### config.mk
export PLATFORM = asap7
export DESIGN_NAME = mem_arbiter_flat
export DESIGN_NICKNAME = d
export VERILOG_FILES = /design/src/rtl/mem_arbiter_pkg.sv /design/src/rtl/mem_arbiter_if.sv /design/src/rtl/mem_arbiter.sv /design/src/flat_wrapper.sv
export SDC_FILE = /design/constraint.sdc
export NUM_CORES = 1
export LEC_CHECK = 0
export BUFFER_PORTS_ARGS = -buffer_cell BUFx2_ASAP7_75t_R
export CORE_MARGIN = 1
export CORE_UTILIZATION = 42
export CORNER = TC
export DETAILED_ROUTE_END_ITERATION = 6
export PLACE_DENSITY_LB_ADDON = 0.05
export SLEW_MARGIN = 40
export SYNTH_ARGS = -nofsm -noshare
export SYNTH_HDL_FRONTEND = slang
export SYNTH_SLANG_ARGS = --single-unit
### constraint.sdc
# times in ps, capacitances in fF
create_clock -name clk -period 240 [get_ports clk]
set_input_delay 12 -clock clk [delete_from_list [all_inputs] [get_ports clk]]
set_output_delay 12 -clock clk [all_outputs]
set_load 1 [all_outputs]
### src/rtl/mem_arbiter_pkg.sv
// Shared operation encoding for the arbiter's requester and memory buses.
package mem_arbiter_pkg;

    typedef enum logic [1:0] {
        Op_INVALID = 2'd0,
        Op_READ    = 2'd1,
        Op_WRITE   = 2'd2
    } op_e;

endpackage

### src/rtl/mem_arbiter_if.sv
// Bundle of both requester ports and the memory-side bus around mem_arbiter.
interface mem_arbiter_if
    import mem_arbiter_pkg::*;
#(
    parameter int unsigned ADDR_W = 6,
    parameter int unsigned DATA_W = 8
);

    op_e               req_op_0;
    logic [ADDR_W-1:0] req_addr_0;
    logic [DATA_W-1:0] req_data_0;
    logic              req_gnt_0;
    logic              rsp_vld_0;
    logic [DATA_W-1:0] rsp_data_0;

    op_e               req_op_1;
    logic [ADDR_W-1:0] req_addr_1;
    logic [DATA_W-1:0] req_data_1;
    logic              req_gnt_1;
    logic              rsp_vld_1;
    logic [DATA_W-1:0] rsp_data_1;

    logic              mem_rst;
    op_e               mem_req_op;
    logic [ADDR_W-1:0] mem_req_addr;
    logic [DATA_W-1:0] mem_req_data;
    logic              mem_rsp_vld;
    logic [DATA_W-1:0] mem_rsp_data;

    // Environment side: requesters plus the memory block.
    modport master (
        output req_op_0, req_addr_0, req_data_0,
        input  req_gnt_0, rsp_vld_0, rsp_data_0,
        output req_op_1, req_addr_1, req_data_1,
        input  req_gnt_1, rsp_vld_1, rsp_data_1,
        input  mem_rst, mem_req_op, mem_req_addr, mem_req_data,
        output mem_rsp_vld, mem_rsp_data
    );

    // Arbiter side.
    modport slave (
        input  req_op_0, req_addr_0, req_data_0,
        output req_gnt_0, rsp_vld_0, rsp_data_0,
        input  req_op_1, req_addr_1, req_data_1,
        output req_gnt_1, rsp_vld_1, rsp_data_1,
        output mem_rst, mem_req_op, mem_req_addr, mem_req_data,
        input  mem_rsp_vld, mem_rsp_data
    );

endinterface

### src/rtl/mem_arbiter.sv
// Round-robin arbiter sharing one single-port memory between two requesters,
// sequencing the memory clear after reset and steering read data back by tag.
module mem_arbiter
    import mem_arbiter_pkg::*;
#(
    parameter int unsigned ADDR_W       = 6,
    parameter int unsigned DATA_W       = 8,
    parameter int unsigned CLEAR_CYCLES = 2
) (
    input  logic         clk,
    input  logic         rst_n,
    mem_arbiter_if.slave bus
);

    localparam int unsigned CNT_W    = (CLEAR_CYCLES > 1) ? $clog2(CLEAR_CYCLES) : 1;
    localparam logic [CNT_W-1:0] CLR_LAST = CNT_W'(CLEAR_CYCLES - 1);

    typedef enum logic {
        ST_INIT = 1'b0,
        ST_RUN  = 1'b1
    } state_e;

    state_e            r_state;
    logic [CNT_W-1:0]  r_clr_cnt;
    logic              r_rr_ptr;
    logic              r_src_q;
    logic              r_rd_tag_q;
    logic              r_mem_rst;
    op_e               r_mem_req_op;
    logic [ADDR_W-1:0] r_mem_req_addr;
    logic [DATA_W-1:0] r_mem_req_data;

    logic w_pend_0;
    logic w_pend_1;
    logic w_gnt_0;
    logic w_gnt_1;
    logic w_rsp_vld_0;
    logic w_rsp_vld_1;

    assign w_pend_0 = (bus.req_op_0 != Op_INVALID);
    assign w_pend_1 = (bus.req_op_1 != Op_INVALID);

    // Grant: lone requester wins outright, contention resolved by rr_ptr.
    always_comb begin
        w_gnt_0 = 1'b0;
        w_gnt_1 = 1'b0;
        if (r_state == ST_RUN) begin
            if (w_pend_0 && w_pend_1) begin
                w_gnt_0 = ~r_rr_ptr;
                w_gnt_1 = r_rr_ptr;
            end else begin
                w_gnt_0 = w_pend_0;
                w_gnt_1 = w_pend_1;
            end
        end
    end

    always_ff @(posedge clk or negedge rst_n) begin
        if (!rst_n) begin
            r_state        <= ST_INIT;
            r_clr_cnt      <= '0;
            r_rr_ptr       <= 1'b0;
            r_src_q        <= 1'b0;
            r_rd_tag_q     <= 1'b0;
            r_mem_rst      <= 1'b1;
            r_mem_req_op   <= Op_INVALID;
            r_mem_req_addr <= '0;
            r_mem_req_data <= '0;
        end else begin
            case (r_state)
                ST_INIT: begin
                    r_mem_rst <= 1'b1;
                    if (r_clr_cnt == CLR_LAST) begin
                        r_state   <= ST_RUN;
                        r_mem_rst <= 1'b0;
                    end else begin
                        r_clr_cnt <= r_clr_cnt + CNT_W'(1);
                    end
                end
                ST_RUN: begin
                    r_mem_rst <= 1'b0;
                end
                default: begin
                    r_state <= ST_INIT;
                end
            endcase

            // Issue the granted op; the pointer always moves to the loser.
            if (w_gnt_0) begin
                r_mem_req_op   <= bus.req_op_0;
                r_mem_req_addr <= bus.req_addr_0;
                r_mem_req_data <= bus.req_data_0;
                r_src_q        <= 1'b0;
                r_rr_ptr       <= 1'b1;
            end else if (w_gnt_1) begin
                r_mem_req_op   <= bus.req_op_1;
                r_mem_req_addr <= bus.req_addr_1;
                r_mem_req_data <= bus.req_data_1;
                r_src_q        <= 1'b1;
                r_rr_ptr       <= 1'b0;
            end else begin
                r_mem_req_op   <= Op_INVALID;
            end

            if (r_mem_req_op == Op_READ) begin
                r_rd_tag_q <= r_src_q;
            end
        end
    end

    // Responses only route while running so nothing leaks out across a reset.
    assign w_rsp_vld_0 = bus.mem_rsp_vld && (r_state == ST_RUN) && (r_rd_tag_q == 1'b0);
    assign w_rsp_vld_1 = bus.mem_rsp_vld && (r_state == ST_RUN) && (r_rd_tag_q == 1'b1);

    assign bus.req_gnt_0    = w_gnt_0;
    assign bus.req_gnt_1    = w_gnt_1;
    assign bus.rsp_vld_0    = w_rsp_vld_0;
    assign bus.rsp_vld_1    = w_rsp_vld_1;
    assign bus.rsp_data_0   = w_rsp_vld_0 ? bus.mem_rsp_data : '0;
    assign bus.rsp_data_1   = w_rsp_vld_1 ? bus.mem_rsp_data : '0;
    assign bus.mem_rst      = r_mem_rst;
    assign bus.mem_req_op   = r_mem_req_op;
    assign bus.mem_req_addr = r_mem_req_addr;
    assign bus.mem_req_data = r_mem_req_data;

endmodule

### src/flat_wrapper.sv
// flat-port wrapper written by rule: the top's interface ports become plain ports
module mem_arbiter_flat import mem_arbiter_pkg::*;
#(
    parameter int unsigned ADDR_W       = 6,
    parameter int unsigned DATA_W       = 8,
    parameter int unsigned CLEAR_CYCLES = 2
)
  (clk, rst_n, bus_req_op_0, bus_req_addr_0, bus_req_data_0, bus_req_gnt_0, bus_rsp_vld_0, bus_rsp_data_0, bus_req_op_1, bus_req_addr_1, bus_req_data_1, bus_req_gnt_1, bus_rsp_vld_1, bus_rsp_data_1, bus_mem_rst, bus_mem_req_op, bus_mem_req_addr, bus_mem_req_data, bus_mem_rsp_vld, bus_mem_rsp_data);
  mem_arbiter_if #(.ADDR_W(ADDR_W), .DATA_W(DATA_W)) bus_i ();
  input  logic clk;
  input  logic rst_n;
  input wire logic [$bits(bus_i.req_op_0)-1:0] bus_req_op_0;
  input wire logic [$bits(bus_i.req_addr_0)-1:0] bus_req_addr_0;
  input wire logic [$bits(bus_i.req_data_0)-1:0] bus_req_data_0;
  output wire logic [$bits(bus_i.req_gnt_0)-1:0] bus_req_gnt_0;
  output wire logic [$bits(bus_i.rsp_vld_0)-1:0] bus_rsp_vld_0;
  output wire logic [$bits(bus_i.rsp_data_0)-1:0] bus_rsp_data_0;
  input wire logic [$bits(bus_i.req_op_1)-1:0] bus_req_op_1;
  input wire logic [$bits(bus_i.req_addr_1)-1:0] bus_req_addr_1;
  input wire logic [$bits(bus_i.req_data_1)-1:0] bus_req_data_1;
  output wire logic [$bits(bus_i.req_gnt_1)-1:0] bus_req_gnt_1;
  output wire logic [$bits(bus_i.rsp_vld_1)-1:0] bus_rsp_vld_1;
  output wire logic [$bits(bus_i.rsp_data_1)-1:0] bus_rsp_data_1;
  output wire logic [$bits(bus_i.mem_rst)-1:0] bus_mem_rst;
  output wire logic [$bits(bus_i.mem_req_op)-1:0] bus_mem_req_op;
  output wire logic [$bits(bus_i.mem_req_addr)-1:0] bus_mem_req_addr;
  output wire logic [$bits(bus_i.mem_req_data)-1:0] bus_mem_req_data;
  input wire logic [$bits(bus_i.mem_rsp_vld)-1:0] bus_mem_rsp_vld;
  input wire logic [$bits(bus_i.mem_rsp_data)-1:0] bus_mem_rsp_data;
  assign bus_i.req_op_0 = bus_req_op_0;
  assign bus_i.req_addr_0 = bus_req_addr_0;
  assign bus_i.req_data_0 = bus_req_data_0;
  assign bus_req_gnt_0 = bus_i.req_gnt_0;
  assign bus_rsp_vld_0 = bus_i.rsp_vld_0;
  assign bus_rsp_data_0 = bus_i.rsp_data_0;
  assign bus_i.req_op_1 = bus_req_op_1;
  assign bus_i.req_addr_1 = bus_req_addr_1;
  assign bus_i.req_data_1 = bus_req_data_1;
  assign bus_req_gnt_1 = bus_i.req_gnt_1;
  assign bus_rsp_vld_1 = bus_i.rsp_vld_1;
  assign bus_rsp_data_1 = bus_i.rsp_data_1;
  assign bus_mem_rst = bus_i.mem_rst;
  assign bus_mem_req_op = bus_i.mem_req_op;
  assign bus_mem_req_addr = bus_i.mem_req_addr;
  assign bus_mem_req_data = bus_i.mem_req_data;
  assign bus_i.mem_rsp_vld = bus_mem_rsp_vld;
  assign bus_i.mem_rsp_data = bus_mem_rsp_data;
  mem_arbiter #(.ADDR_W(ADDR_W), .DATA_W(DATA_W), .CLEAR_CYCLES(CLEAR_CYCLES)) u_core (.clk(clk), .rst_n(rst_n), .bus(bus_i));
endmodule
-- Yosys cells after proc, flatten, opt, wreduce, memory -nomap -nowiden
Cells that the tools add are included.
- flip-flop bits (word level): 22
- bits in latches: 0
- RAM bits: 0
- bits in read-only memories: 0
- bits of input ports: 43
- output and inout bits: 37
- word-level logic and storage cells: 42
- memories: 0
- $add $sub $neg: 1
- $mul: 0
- div/mod/pow operators: 0
- magnitude comparators: 0
- equal/unequal tests: 1
- shift operators: 0
- multiplexer cells: 21
- bitwise gates (word level): 3
- reductions and logical operators: 7
- operator list (cell ; count):
    8-bit 2-to-1 mux ; 4
    1-bit 2-to-1 mux ; 12
    6-bit 2-to-1 mux ; 2
    2-bit nonzero test ; 3
    1-bit logical AND ; 4
    2-bit 2-to-1 mux ; 2
    1-bit inverter ; 3
    2-bit by 1-bit == test with 1-bit output, second input constant ; 1
    1-bit one-hot mux with 2 select lines ; 1
    1-bit adder, second input constant ; 1

-- Longest topological paths before layout
Gate-level depths: netlist of the first run.
- depth in word-level cells: 6
- depth in mapped cells: 7
- mapped depth without buffers: 5

-- Least setup slack after synthesis of the first run
No wires, ideal clock.
- path kind: flip-flop to flip-flop
- start: reg u_core.r_state
- end: reg u_core.r_mem_req_addr[0] (netlist: u_core.bus.mem_req_addr[0])
- library setup time: 27.7 ps
- arrival time: 199.9 ps
- path slack: 12.4 ps
- cell stages (with the launch flop): 6
- path buffers: 2
- clock period less this slack: 227.6 ps
- cells stage by stage: DFFASRHQNx1 -> INVx1 -> OAI21x1 -> BUFx6f -> BUFx2 -> AOI22x1
- cells in the longest elaborated chain, start to end: 2
- ends and longest elaborated chain (element ; line ; text):
    start, declared ; mem_arbiter.sv:23 ; state_e r_state;
    start signal, assigned ; mem_arbiter.sv:60 ; r_state <= ST_INIT;
    start signal, assigned ; mem_arbiter.sv:74 ; r_state <= ST_RUN;
    start signal, assigned ; mem_arbiter.sv:84 ; r_state <= ST_INIT;
    1-bit 2-to-1 mux ; mem_arbiter.sv:47 ; if (r_state == ST_RUN) begin
    6-bit 2-to-1 mux or 2-bit nonzero test (tied branches) ; - ;
    end signal, assigned ; mem_arbiter.sv:91 ; r_mem_req_addr <= bus.req_addr_0;
    end signal, assigned ; mem_arbiter.sv:97 ; r_mem_req_addr <= bus.req_addr_1;
    end, declared ; mem_arbiter.sv:30 ; logic [ADDR_W-1:0] r_mem_req_addr;
Parallel ways exist; a longest one is shown, timed or not.
A chain may end at the register's enable or synchronous reset.

-- Worst setup path after layout of the first run
- start: reg u_core.r_state
- end: out bus_rsp_data_0[3]
- cells in the longest elaborated chain, start to end: 3
- ends and longest elaborated chain (element ; line ; text):
    1-bit logical AND (2 in a row) ; mem_arbiter.sv:112 ; assign w_rsp_vld_0 = bus.mem_rsp_vld && (r_state == ST_RUN) && (r_rd_tag_q == 1'b0);
    8-bit 2-to-1 mux ; mem_arbiter.sv:119 ; assign bus.rsp_data_0 = w_rsp_vld_0 ? bus.mem_rsp_data : '0;
    end, declared ; flat_wrapper.sv:17 ; output wire logic [$bits(bus_i.rsp_data_0)-1:0] bus_rsp_data_0;
No other way between the ends.

==> flow_summary.json, run 1 <==
{
  "status": "finished clean",
  "dp_hpwl_microns": 366,
  "synth_top_area_share_pct": 43.7,
  "synthTopCellsByArea": "DFFASRHQNx1 (44%), AOI22x1 (11%), AOI21x1 (9.8%)",
  "synth_seq_cells": 22,
  "drt_iter0_drc": 43,
  "area_growth_pct": 73.0,
  "ys.warnings.count": 1,
  "wl_per_cell_microns": 1.47,
  "final_max_slew_viol_count": 0,
  "hold_class": "in2reg",
  "crit_fanout": 9,
  "yosysTopAreaCell": "DFFASRHQNx1",
  "power_density_nw_per_um2": 10200,
  "vias_per_cell": 5.46,
  "clk_latency_ps": 48,
  "rows": 24,
  "cts_buffers": 3,
  "fmax_mhz": 4180,
  "cp.arrival_ps": 227,
  "num_vias": 1937,
  "post-place-ws_ps": 24.4,
  "num-fill-cells": 199,
  "placed_area_sq_um": 26.6,
  "irDropWorstVdd_uv": 2670,
  "grt_max_degree": 29,
  "final_common_cell": "BUFx2",
  "die_w_microns": 8.74,
  "drc_errors": 0,
  "h-tree-depth": 1,
  "synth-seq-area-share_pct": 43.7,
  "overflow": 0,
  "grt_use_total_pct": 8.18,
  "drv_cap": 0,
  "cts_num_sinks": 22,
  "start_util_pct": 44.0,
  "final_net_count": 351,
  "rsz0062_at_grt": "true",
  "portBuffers": 79,
  "syn_inst": 135,
  "finalInstanceArea_sq_um": 33.0,
  "fin_skew_ps": 3.57,
  "antennaDiodeCount": 0,
  "crit_required_ps": 228,
  "antenna_left": 0,
  "gp_congestion": 0.537,
  "die_h_microns": 8.74,
  "dr.pass1.iters": 3,
  "relSlewSlack_pct": 70.0,
  "total_leakage_power_uw": 0.0259,
  "post-route-period-util_pct": 99.7,
  "die_area_sq_um": 76.4,
  "clockBufferDepth": 2,
  "layout_common_cells": "BUFx2 (142), INVx1 (23), DFFASRHQNx1 (22), TIEHIx1 (22), AND2x2 (17)",
  "grt_pass1_vias": 1871,
  "period_minus_slack_ps": 239,
  "grt_first_pass_wirelength_microns": 812,
  "synth_cell_types": 22,
  "finalHoldViolations": 0,
  "worst-setup-path-type": "reg2out",
  "fin_ws_ps": 0.758,
  "syn_area_per_cell_sq_um": 0.141,
  "synth_area_sq_um": 19.1,
  "ioPinCount": 80,
  "drt_wl_total_microns": 522,
  "cts_tree": "done",
  "startpoint_type": "register",
  "setup-violations-final": 0,
  "critPathCaptureType": "primary output",
  "cts_root_buffer": "BUFx2",
  "fp.coreArea_sq_um": 43.4,
  "worstMarginPinSlew_ps": 96.2,
  "clk_pin_slew_worst_paths_ps": 37,
  "drive_gt1_share_pct": 60.6
}
## per-stage QoR
| step | hold slack [ps] | TNS (ps) | total power (uW) | instances | utilization (%) |
|---|---|---|---|---|---|
| floorplan | -14.7 | 0 | 199 | 156 | - |
| global placement | 30.6 | 0 | 241 | 279 | 61.3 |
| detailed placement | 30.6 | 0 | 244 | 279 | 61.3 |
| CTS | 8.83 | -99.1 | 323 | 348 | 73.4 |
| global route | 8.26 | -87.0 | 347 | 355 | 76.1 |
| finish | 8.79 | 0 | 335 | 355 | 76.1 |
## worst paths after layout
check	from	endpoint	slack (ps)	depth (start not counted)
max in group asynchronous	rst_n	u_core.r_rr_ptr	176	5
worst min register to register	u_core.r_clr_cnt	u_core.r_clr_cnt	53	1
worst min-delay path	bus_req_op_0[1]	u_core.r_src_q	9	4
worst max register to register	u_core.r_rr_ptr	u_core.bus.mem_req_data[4]	5	7
min in group asynchronous	rst_n	u_core.bus.mem_rst	11	5
worst max-delay path	u_core.r_state	bus_rsp_data_0[3]	0.8	4
## sequential cells by signal (all words and copies together) (netlist names)
signal and cells:
u_core.r_clr_cnt 1, u_core.r_rr_ptr 1, u_core.r_src_q 1, u_core.r_state 1, u_core.bus.mem_req_addr 6, u_core.bus.mem_req_op 2
u_core.bus.mem_rst 1, u_core.r_rd_tag_q 1, u_core.bus.mem_req_data 8
## metal layers
metal | vias up | wire [microns] | global-route usage (%) | share of wire (%)
M6 | 0 | 0 | 0 | 0
M4 | 37 | 66 | 2.95 | 13
M5 | 0 | 32 | 3.70 | 6.1
M1 | 753 | - | - | -
M3 | 141 | 236 | 16.0 | 45
M7 | - | 0 | 0 | 0
M2 | 1006 | 186 | 17.5 | 36
## cell families (layout without fill, tap and decap cells)
logic type,count (synthesis),in the layout,share of synthesized area [%]
AO/OA/AOI/OAI,38,38,25.1
AND/OR/NAND/NOR,41,41,19.3
buffers and inverters,33,184,11.7
flip-flops,22,22,43.7
other,1,22,0.229
## critical path, stage by stage (launching register included)
cell and delay (ps):
DFFASRHQNx1 74, INVx2 25, AND3x4 37, AND2x2 23, BUFx2 19
## cell usage after synthesis
cell,count
AND2x2,17
AND3x1,3
AO21x1,2
AO221x1,1
AOI21x1,16
AOI22x1,14
BUFx12f,1
BUFx2,3
BUFx4f,1
BUFx6f,3
DFFASRHQNx1,22
INVx1,24
INVx8,1
NAND2x1,16
NOR2x1,1
OA211x2,2
OA21x2,1
OAI21x1,2
OR2x2,1
OR2x6,1
OR3x1,2
TIEHIx1,1
## power breakdown
group / switching (uW) / internal (uW) / total (uW)
Clock: 33.1 / 26.9 / 60.0
Combinational: 68.1 / 86.6 / 155
Sequential: 11.8 / 109 / 121
## repair_timing
item	CTS	global route
setup endpoints to repair	20	22
endpoints found under the hold margin	38	0
setup buffers	3	6
resized for setup	4	10
pin swaps	0	4
hold buffers	62	0
cloned	0	1
## cell type report
| class | count | area [sq um] | share of cell area [%] |
|---|---|---|---|
| timing repair buffer | 155 | 12.0 | 36.3 |
| sequential | 22 | 8.34 | 25.3 |
| tie | 22 | 0.962 | 2.91 |
| tap | 48 | 1.40 | 4.24 |
| multi-input combinational | 79 | 8.72 | 26.4 |
| inverter | 25 | 1.21 | 3.66 |
| clock buffer | 4 | 0.394 | 1.19 |
Power figures use the tool's default switching activity.
==> run 2, diff against run 1 <==
--- a/config.mk
+++ b/config.mk
@@ -10,7 +10,7 @@
 export CORE_UTILIZATION = 42
 export CORNER = TC
 export DETAILED_ROUTE_END_ITERATION = 6
-export PLACE_DENSITY_LB_ADDON = 0.05
+export PLACE_DENSITY = 0.75
 export SLEW_MARGIN = 40
 export SYNTH_ARGS = -nofsm -noshare
 export SYNTH_HDL_FRONTEND = slang
==> run 2 against run 1 <==
  * The flow now finishes with violations (setup timing)
  * Clock power shrank 29%
  * Sequential share of layout area is 2.0 points higher
  * Power down 9.1%
  * Global-route usage is 0.86 points lower
  * Critical endpoint is now bus_rsp_data_0[1]
==> flow_summary.json, run 2 (same netlist as run 1, synthesis figures left out) <==
{
  "die_h_microns": 8.74,
  "critPathCaptureType": "primary output",
  "finalHoldViolations": 0,
  "startpoint_type": "register",
  "h-tree-depth": 1,
  "cpMaxStageDelayCell": "DFFASRHQNx1",
  "portBuffers": 79,
  "total_leakage_power_uw": 0.0232,
  "dp_hpwl_microns": 349,
  "period_minus_slack_ps": 240,
  "final_common_cell": "BUFx2",
  "drt_wl_total_microns": 475,
  "overflow": 0,
  "drv_cap": 0,
  "rows": 24,
  "fp.coreArea_sq_um": 43.4,
  "dr_wl_m3_microns": 227,
  "crit_fanout": 9,
  "path_cells": "INVx2, AND3x2, AND2x2, BUFx2",
  "clockBufferDepth": 2,
  "worstMarginPinSlew_ps": 98.5,
  "seq_power_share_pct": 39.5,
  "dp_cells": 280,
  "grt_first_pass_wirelength_microns": 723,
  "finalInstanceArea_sq_um": 30.6,
  "cts_tree": "done",
  "final_max_slew_viol_count": 0,
  "wl_per_cell_microns": 1.44,
  "antenna_left": 0,
  "p_int_uw": 199,
  "status": "complete, but fails checks",
  "fin_cells": 330,
  "gp_congestion": 0.541,
  "post-route-period-util_pct": 100,
  "fin_ws_ps": -0.319,
  "switchingPower_uw": 106,
  "comb_power_share_pct": 46.5,
  "fmax_mhz": 4160,
  "drc_errors": 0,
  "vias_per_cell": 5.44,
  "area_growth_pct": 60.4,
  "routed-wl-m4_microns": 45,
  "cp.arrival_ps": 228,
  "grt_use_total_pct": 7.32,
  "grt_max_degree": 29,
  "grt_pass1_vias": 1741,
  "fin_util_pct": 70.5,
  "clk_latency_ps": 46,
  "num_vias": 1794,
  "setup-violations-final": 4,
  "irDropWorstVdd_uv": 2510,
  "clk_pin_slew_worst_paths_ps": 34,
  "m2Wirelength_microns": 155,
  "hold_class": "in2reg",
  "dr.pass1.iters": 4,
  "die_area_sq_um": 76.4,
  "antennaDiodeCount": 0,
  "swShare_pct": 34.6,
  "ioPinCount": 80,
  "die_w_microns": 8.74,
  "drive_gt1_share_pct": 57.1,
  "crit_required_ps": 228,
  "fin_skew_ps": 3.49,
  "rrSetupSlack_ps": 11,
  "start_util_pct": 44.0,
  "final_net_count": 327,
  "relSlewSlack_pct": 69.2,
  "violations": "setup timing",
  "clockPowerShare_pct": 14.0,
  "worst-setup-path-type": "reg2out",
  "rsz0062_at_grt": "true",
  "layout_common_cells": "BUFx2 (120), INVx1 (23), DFFASRHQNx1 (22), TIEHIx1 (22), AND2x2 (17)",
  "cts_num_sinks": 22,
  "power_density_nw_per_um2": 9960,
  "cts_root_buffer": "BUFx2",
  "largest_reg_flops": 8,
  "slowest_delay_ps": 73,
  "cts_buffers": 3,
  "drt_iter0_drc": 13,
  "placed_area_sq_um": 26.6
}
[run 2: routing by layer]
layer / GRT usage (%) / part of all wire (%) / vias up
M7: 0 / 0 / -
M6: 0 / 0 / 0
M5: 4.55 / 9.9 / 0
M4: 3.38 / 9.5 / 61
M3: 14.3 / 48 / 121
M2: 14.0 / 33 / 908
M1: - / - / 704
[run 2: final cells by class]
type | count | area, sq um
tie cells | 22 | 0.962
fillers | 250 | 12.8
clock buffers | 3 | 0.219
inverters | 25 | 1.21
repair buffers | 131 | 9.96
flip-flops and latches | 22 | 8.34
well taps | 48 | 1.40
multi-input cells | 79 | 8.51
[run 2: repair_timing]
| item | CTS | global route |
|---|---|---|
| cloned | 0 | 1 |
| hold endpoints to repair | 38 | 2 |
| setup buffers | 1 | 7 |
| endpoints found under the setup margin | 20 | 22 |
| resized for setup | 4 | 3 |
| hold buffers | 36 | 2 |
| pin swaps | 0 | 0 |
[run 2: final timing paths]
kind | from | endpoint | cells past startpoint
worst max register to register | u_core.r_state | u_core.bus.mem_req_data[2] | 6
worst min-delay path | bus_req_data_1[7] | u_core.bus.mem_req_data[7] | 4
max in group asynchronous | rst_n | u_core.bus.mem_req_data[5] | 5
worst min register to register | u_core.r_clr_cnt | u_core.r_clr_cnt | 1
min in group asynchronous | rst_n | u_core.bus.mem_rst | 5
worst max-delay path | u_core.r_state | bus_rsp_data_0[1] | 4
[run 2: worst max-delay path: cells and delay by family (launching register included)]
kind	cells	cell delay (ps)
flops	1	73
buf+inv	2	39
simple gates	2	69
[run 2: metrics by stage]
| step | hold slack [ps] | TNS (ps) | total power [uW] | setup slack (ps) |
|---|---|---|---|---|
| 3_5_place_dp | 30.3 | 0 | 243 | 21.9 |
| 3_3_place_gp | 29.9 | 0 | 243 | 25.5 |
| 5_1_grt | 0.00475 | -138 | 315 | -9.57 |
| 6_report | 1.52 | -0.479 | 305 | -0.319 |
| 4_1_cts | 0.0518 | -13.7 | 297 | -1.43 |
| 2_1_floorplan | -14.7 | 0 | 199 | 12.4 |
[run 2: power groups by stage]
stage | registers, uW | clock network, uW | logic [uW]
floorplan | 122 | 0 | 77.6
global placement | 123 | 0 | 119
detailed placement | 123 | 0 | 120
CTS | 120 | 43.7 | 133
global route | 121 | 45.6 | 149
finish | 120 | 42.6 | 142
==> run 3, diff against run 2 <==
--- a/config.mk
+++ b/config.mk
@@ -5,11 +5,13 @@
 export SDC_FILE = /design/constraint.sdc
 export NUM_CORES = 1
 export LEC_CHECK = 0
+export ABC_AREA = 1
 export BUFFER_PORTS_ARGS = -buffer_cell BUFx2_ASAP7_75t_R
 export CORE_MARGIN = 1
-export CORE_UTILIZATION = 42
+export CORE_UTILIZATION = 44
 export CORNER = TC
 export DETAILED_ROUTE_END_ITERATION = 6
+export GPL_TIMING_DRIVEN = 0
 export PLACE_DENSITY = 0.75
 export SLEW_MARGIN = 40
 export SYNTH_ARGS = -nofsm -noshare
==> run 3 against run 2 <==
  * The run still ends with setup timing unresolved
  * Sequential power increased by 46%
  * Sequential share of layout area is 5.2 points lower
  * Critical path depth rose by 1
  * Worst setup slack worse by 3.2 ps
  * Power increased by 110%
  * Final area rose by 24%
  * Count of clock-buffer cells in the layout did not move
  * Sequential cell count stayed put
  * Critical path type unchanged
==> flow_summary.json, run 3 <==
{
  "status": "complete, but fails checks",
  "violations": "setup timing",
  "num_vias": 2142,
  "final_net_count": 387,
  "h-tree-depth": 1,
  "dr_wl_m3_microns": 296,
  "setup-violations-final": 9,
  "placed_area_sq_um": 30.7,
  "grt_use_total_pct": 8.31,
  "cts_root_buffer": "BUFx2",
  "grt_pass1_vias": 2060,
  "tns_ps": -21.3,
  "final_max_slew_viol_count": 0,
  "cts_num_sinks": 22,
  "synth_common_cells": "OAI21x1 (46), INVx1 (35), DFFASRHQNx1 (22)",
  "dr.pass1.iters": 2,
  "rows": 26,
  "drv_cap": 0,
  "crit_required_ps": 228,
  "r2r-end": "u_core.bus.mem_req_addr[2]",
  "synth_area_sq_um": 22.5,
  "synth_top_area_share_pct": 37.1,
  "routed-wl-m4_microns": 56,
  "holdPathStages": 6,
  "start_util_pct": 45.2,
  "portBuffers": 79,
  "period_minus_slack_ps": 244,
  "clk_latency_ps": 48,
  "worst-setup-path-type": "reg2out",
  "top_layer": "M5",
  "crit_fanout": 4,
  "wl_per_cell_microns": 1.52,
  "drive_gt1_share_pct": 56.1,
  "synth-seq-area-share_pct": 37.1,
  "finalInstanceArea_sq_um": 37.9,
  "ys.warnings.count": 1,
  "grt_max_degree": 22,
  "fin_ws_ps": -3.53,
  "dp_hpwl_microns": 386,
  "num-fill-cells": 246,
  "post-place-ws_ps": -2.13,
  "fin_util_pct": 76.3,
  "clk_pin_slew_worst_paths_ps": 38,
  "startpoint_type": "register",
  "critPathCaptureType": "primary output",
  "irDropWorstVdd_uv": 4190,
  "rsz0062_at_grt": "true",
  "whs_endpoint": "u_core.bus.mem_req_data[3]",
  "gp_congestion": 0.516,
  "cts_tree": "done",
  "post-route-period-util_pct": 101,
  "yosysTopAreaCell": "DFFASRHQNx1",
  "cts_buffers": 3,
  "worstMarginPinSlew_ps": 96.7,
  "crit-reg2reg-launch": "u_core.r_rr_ptr",
  "vias_per_cell": 5.44,
  "antennaDiodeCount": 0,
  "relSlewSlack_pct": 69.8,
  "power_density_nw_per_um2": 16700,
  "hold_class": "in2reg",
  "syn_area_per_cell_sq_um": 0.136,
  "rrSetupSlack_ps": 3,
  "drt_wl_total_microns": 598,
  "final_common_cell": "BUFx2",
  "synth-async-reset-ratio_pct": 100,
  "die_area_sq_um": 83.6,
  "antenna_left": 0,
  "total_leakage_power_uw": 0.0308,
  "layout_common_cells": "BUFx2 (122), OAI21x1 (46), INVx1 (35), BUFx3 (31)",
  "fmax_mhz": 4110,
  "drt_iter0_drc": 16,
  "drc_errors": 0,
  "fp.coreArea_sq_um": 49.7,
  "die_w_microns": 9.15,
  "finalHoldViolations": 0,
  "synthTopCellsByArea": "DFFASRHQNx1 (37%), OAI21x1 (24%), NAND3x1 (10%)",
  "overflow": 0,
  "regArea_sq_um": 8.34,
  "clockBufferDepth": 2,
  "m2Wirelength_microns": 213,
  "hp-start": "bus_req_data_1[3]",
  "synth_seq_cells": 22,
  "ioPinCount": 80,
  "synth_most_common_cell": "OAI21x1",
  "synth_cell_types": 22,
  "grt_first_pass_wirelength_microns": 905,
  "cp.arrival_ps": 232,
  "fin_skew_ps": 4.90,
  "multi_input_comb_area_sq_um": 11.2,
  "yosys_most_used_dff": "DFFASRHQNx1",
  "area_growth_pct": 68.7,
  "worst-r2r-cell-count": 8,
  "syn_inst": 165,
  "largest_reg_flops": 8,
  "die_h_microns": 9.15
}
run 3: stage by stage:
step	std cells	total power, uW	hold slack, ps
finish	394	633	5.76
detailed placement	317	505	31.2
global placement	317	501	30.1
global route	394	657	5.18
floorplan	186	409	-14.7
CTS	382	595	0.708
run 3: per-layer routing:
metal  track usage [%]  up-vias
M7                   0        -
M2                16.7     1115
M1                   -      847
M4                3.11       37
M6                   0        0
M5                3.55        0
M3                17.0      143
run 3: cells by family after synthesis:
kind of cell | count (synthesis) | share of synthesized area, %
compound gates | 51 | 26.3
simple gates | 43 | 23.0
buf+inv | 48 | 13.4
flops | 22 | 37.1
other cells | 1 | 0.195
run 3: worst max-delay path by stage:
| stage | from | end | slack [ps] | depth (start not counted) |
|---|---|---|---|---|
| floorplan | u_core.r_state | u_core.bus.mem_req_addr[0] | 15 | 6 |
| global placement | u_core.r_state | u_core.bus.mem_req_addr[2] | -0.9 | 6 |
| detailed placement | u_core.r_state | u_core.bus.mem_req_addr[2] | -2 | 6 |
| CTS | u_core.r_state | bus_rsp_data_1[1] | -3 | 5 |
| global route | u_core.r_state | bus_rsp_data_1[4] | -12 | 5 |
| finish | u_core.r_state | bus_rsp_data_1[5] | -4 | 5 |
run 3: what timing repair did:
| action | CTS | global route |
|---|---|---|
| setup buffers | 10 | 8 |
| cloned | 0 | 3 |
| setup endpoints to repair | 30 | 31 |
| gates resized for setup | 22 | 12 |
| hold endpoints to repair | 38 | 1 |
| hold buffers | 52 | 1 |
| pin swaps | 3 | 4 |
run 3: cell type report:
| cell class | instances | share of cell area, % |
|---|---|---|
| repair buffers | 153 | 32.8 |
| multi-input cells | 94 | 29.5 |
| flip-flops and latches | 22 | 22.0 |
| inverters | 39 | 4.81 |
| well taps | 52 | 4.00 |
| plain buffers | 9 | 3.73 |
| tie cells | 22 | 2.54 |
| clock buffers | 3 | 0.577 |
run 3: worst max-delay path: stages (launching register included):
cell         delay, ps
DFFASRHQNx1         74
INVx3               17
AND3x1              31
BUFx2               25
AND2x2              21
BUFx3               16
run 3: power by group:
group          internal, uW  total [uW]  switching (uW)
Sequential              160         175            15.5
Combinational           210         413             203
Clock                  13.1        44.9            31.8
Total                   382         633             251
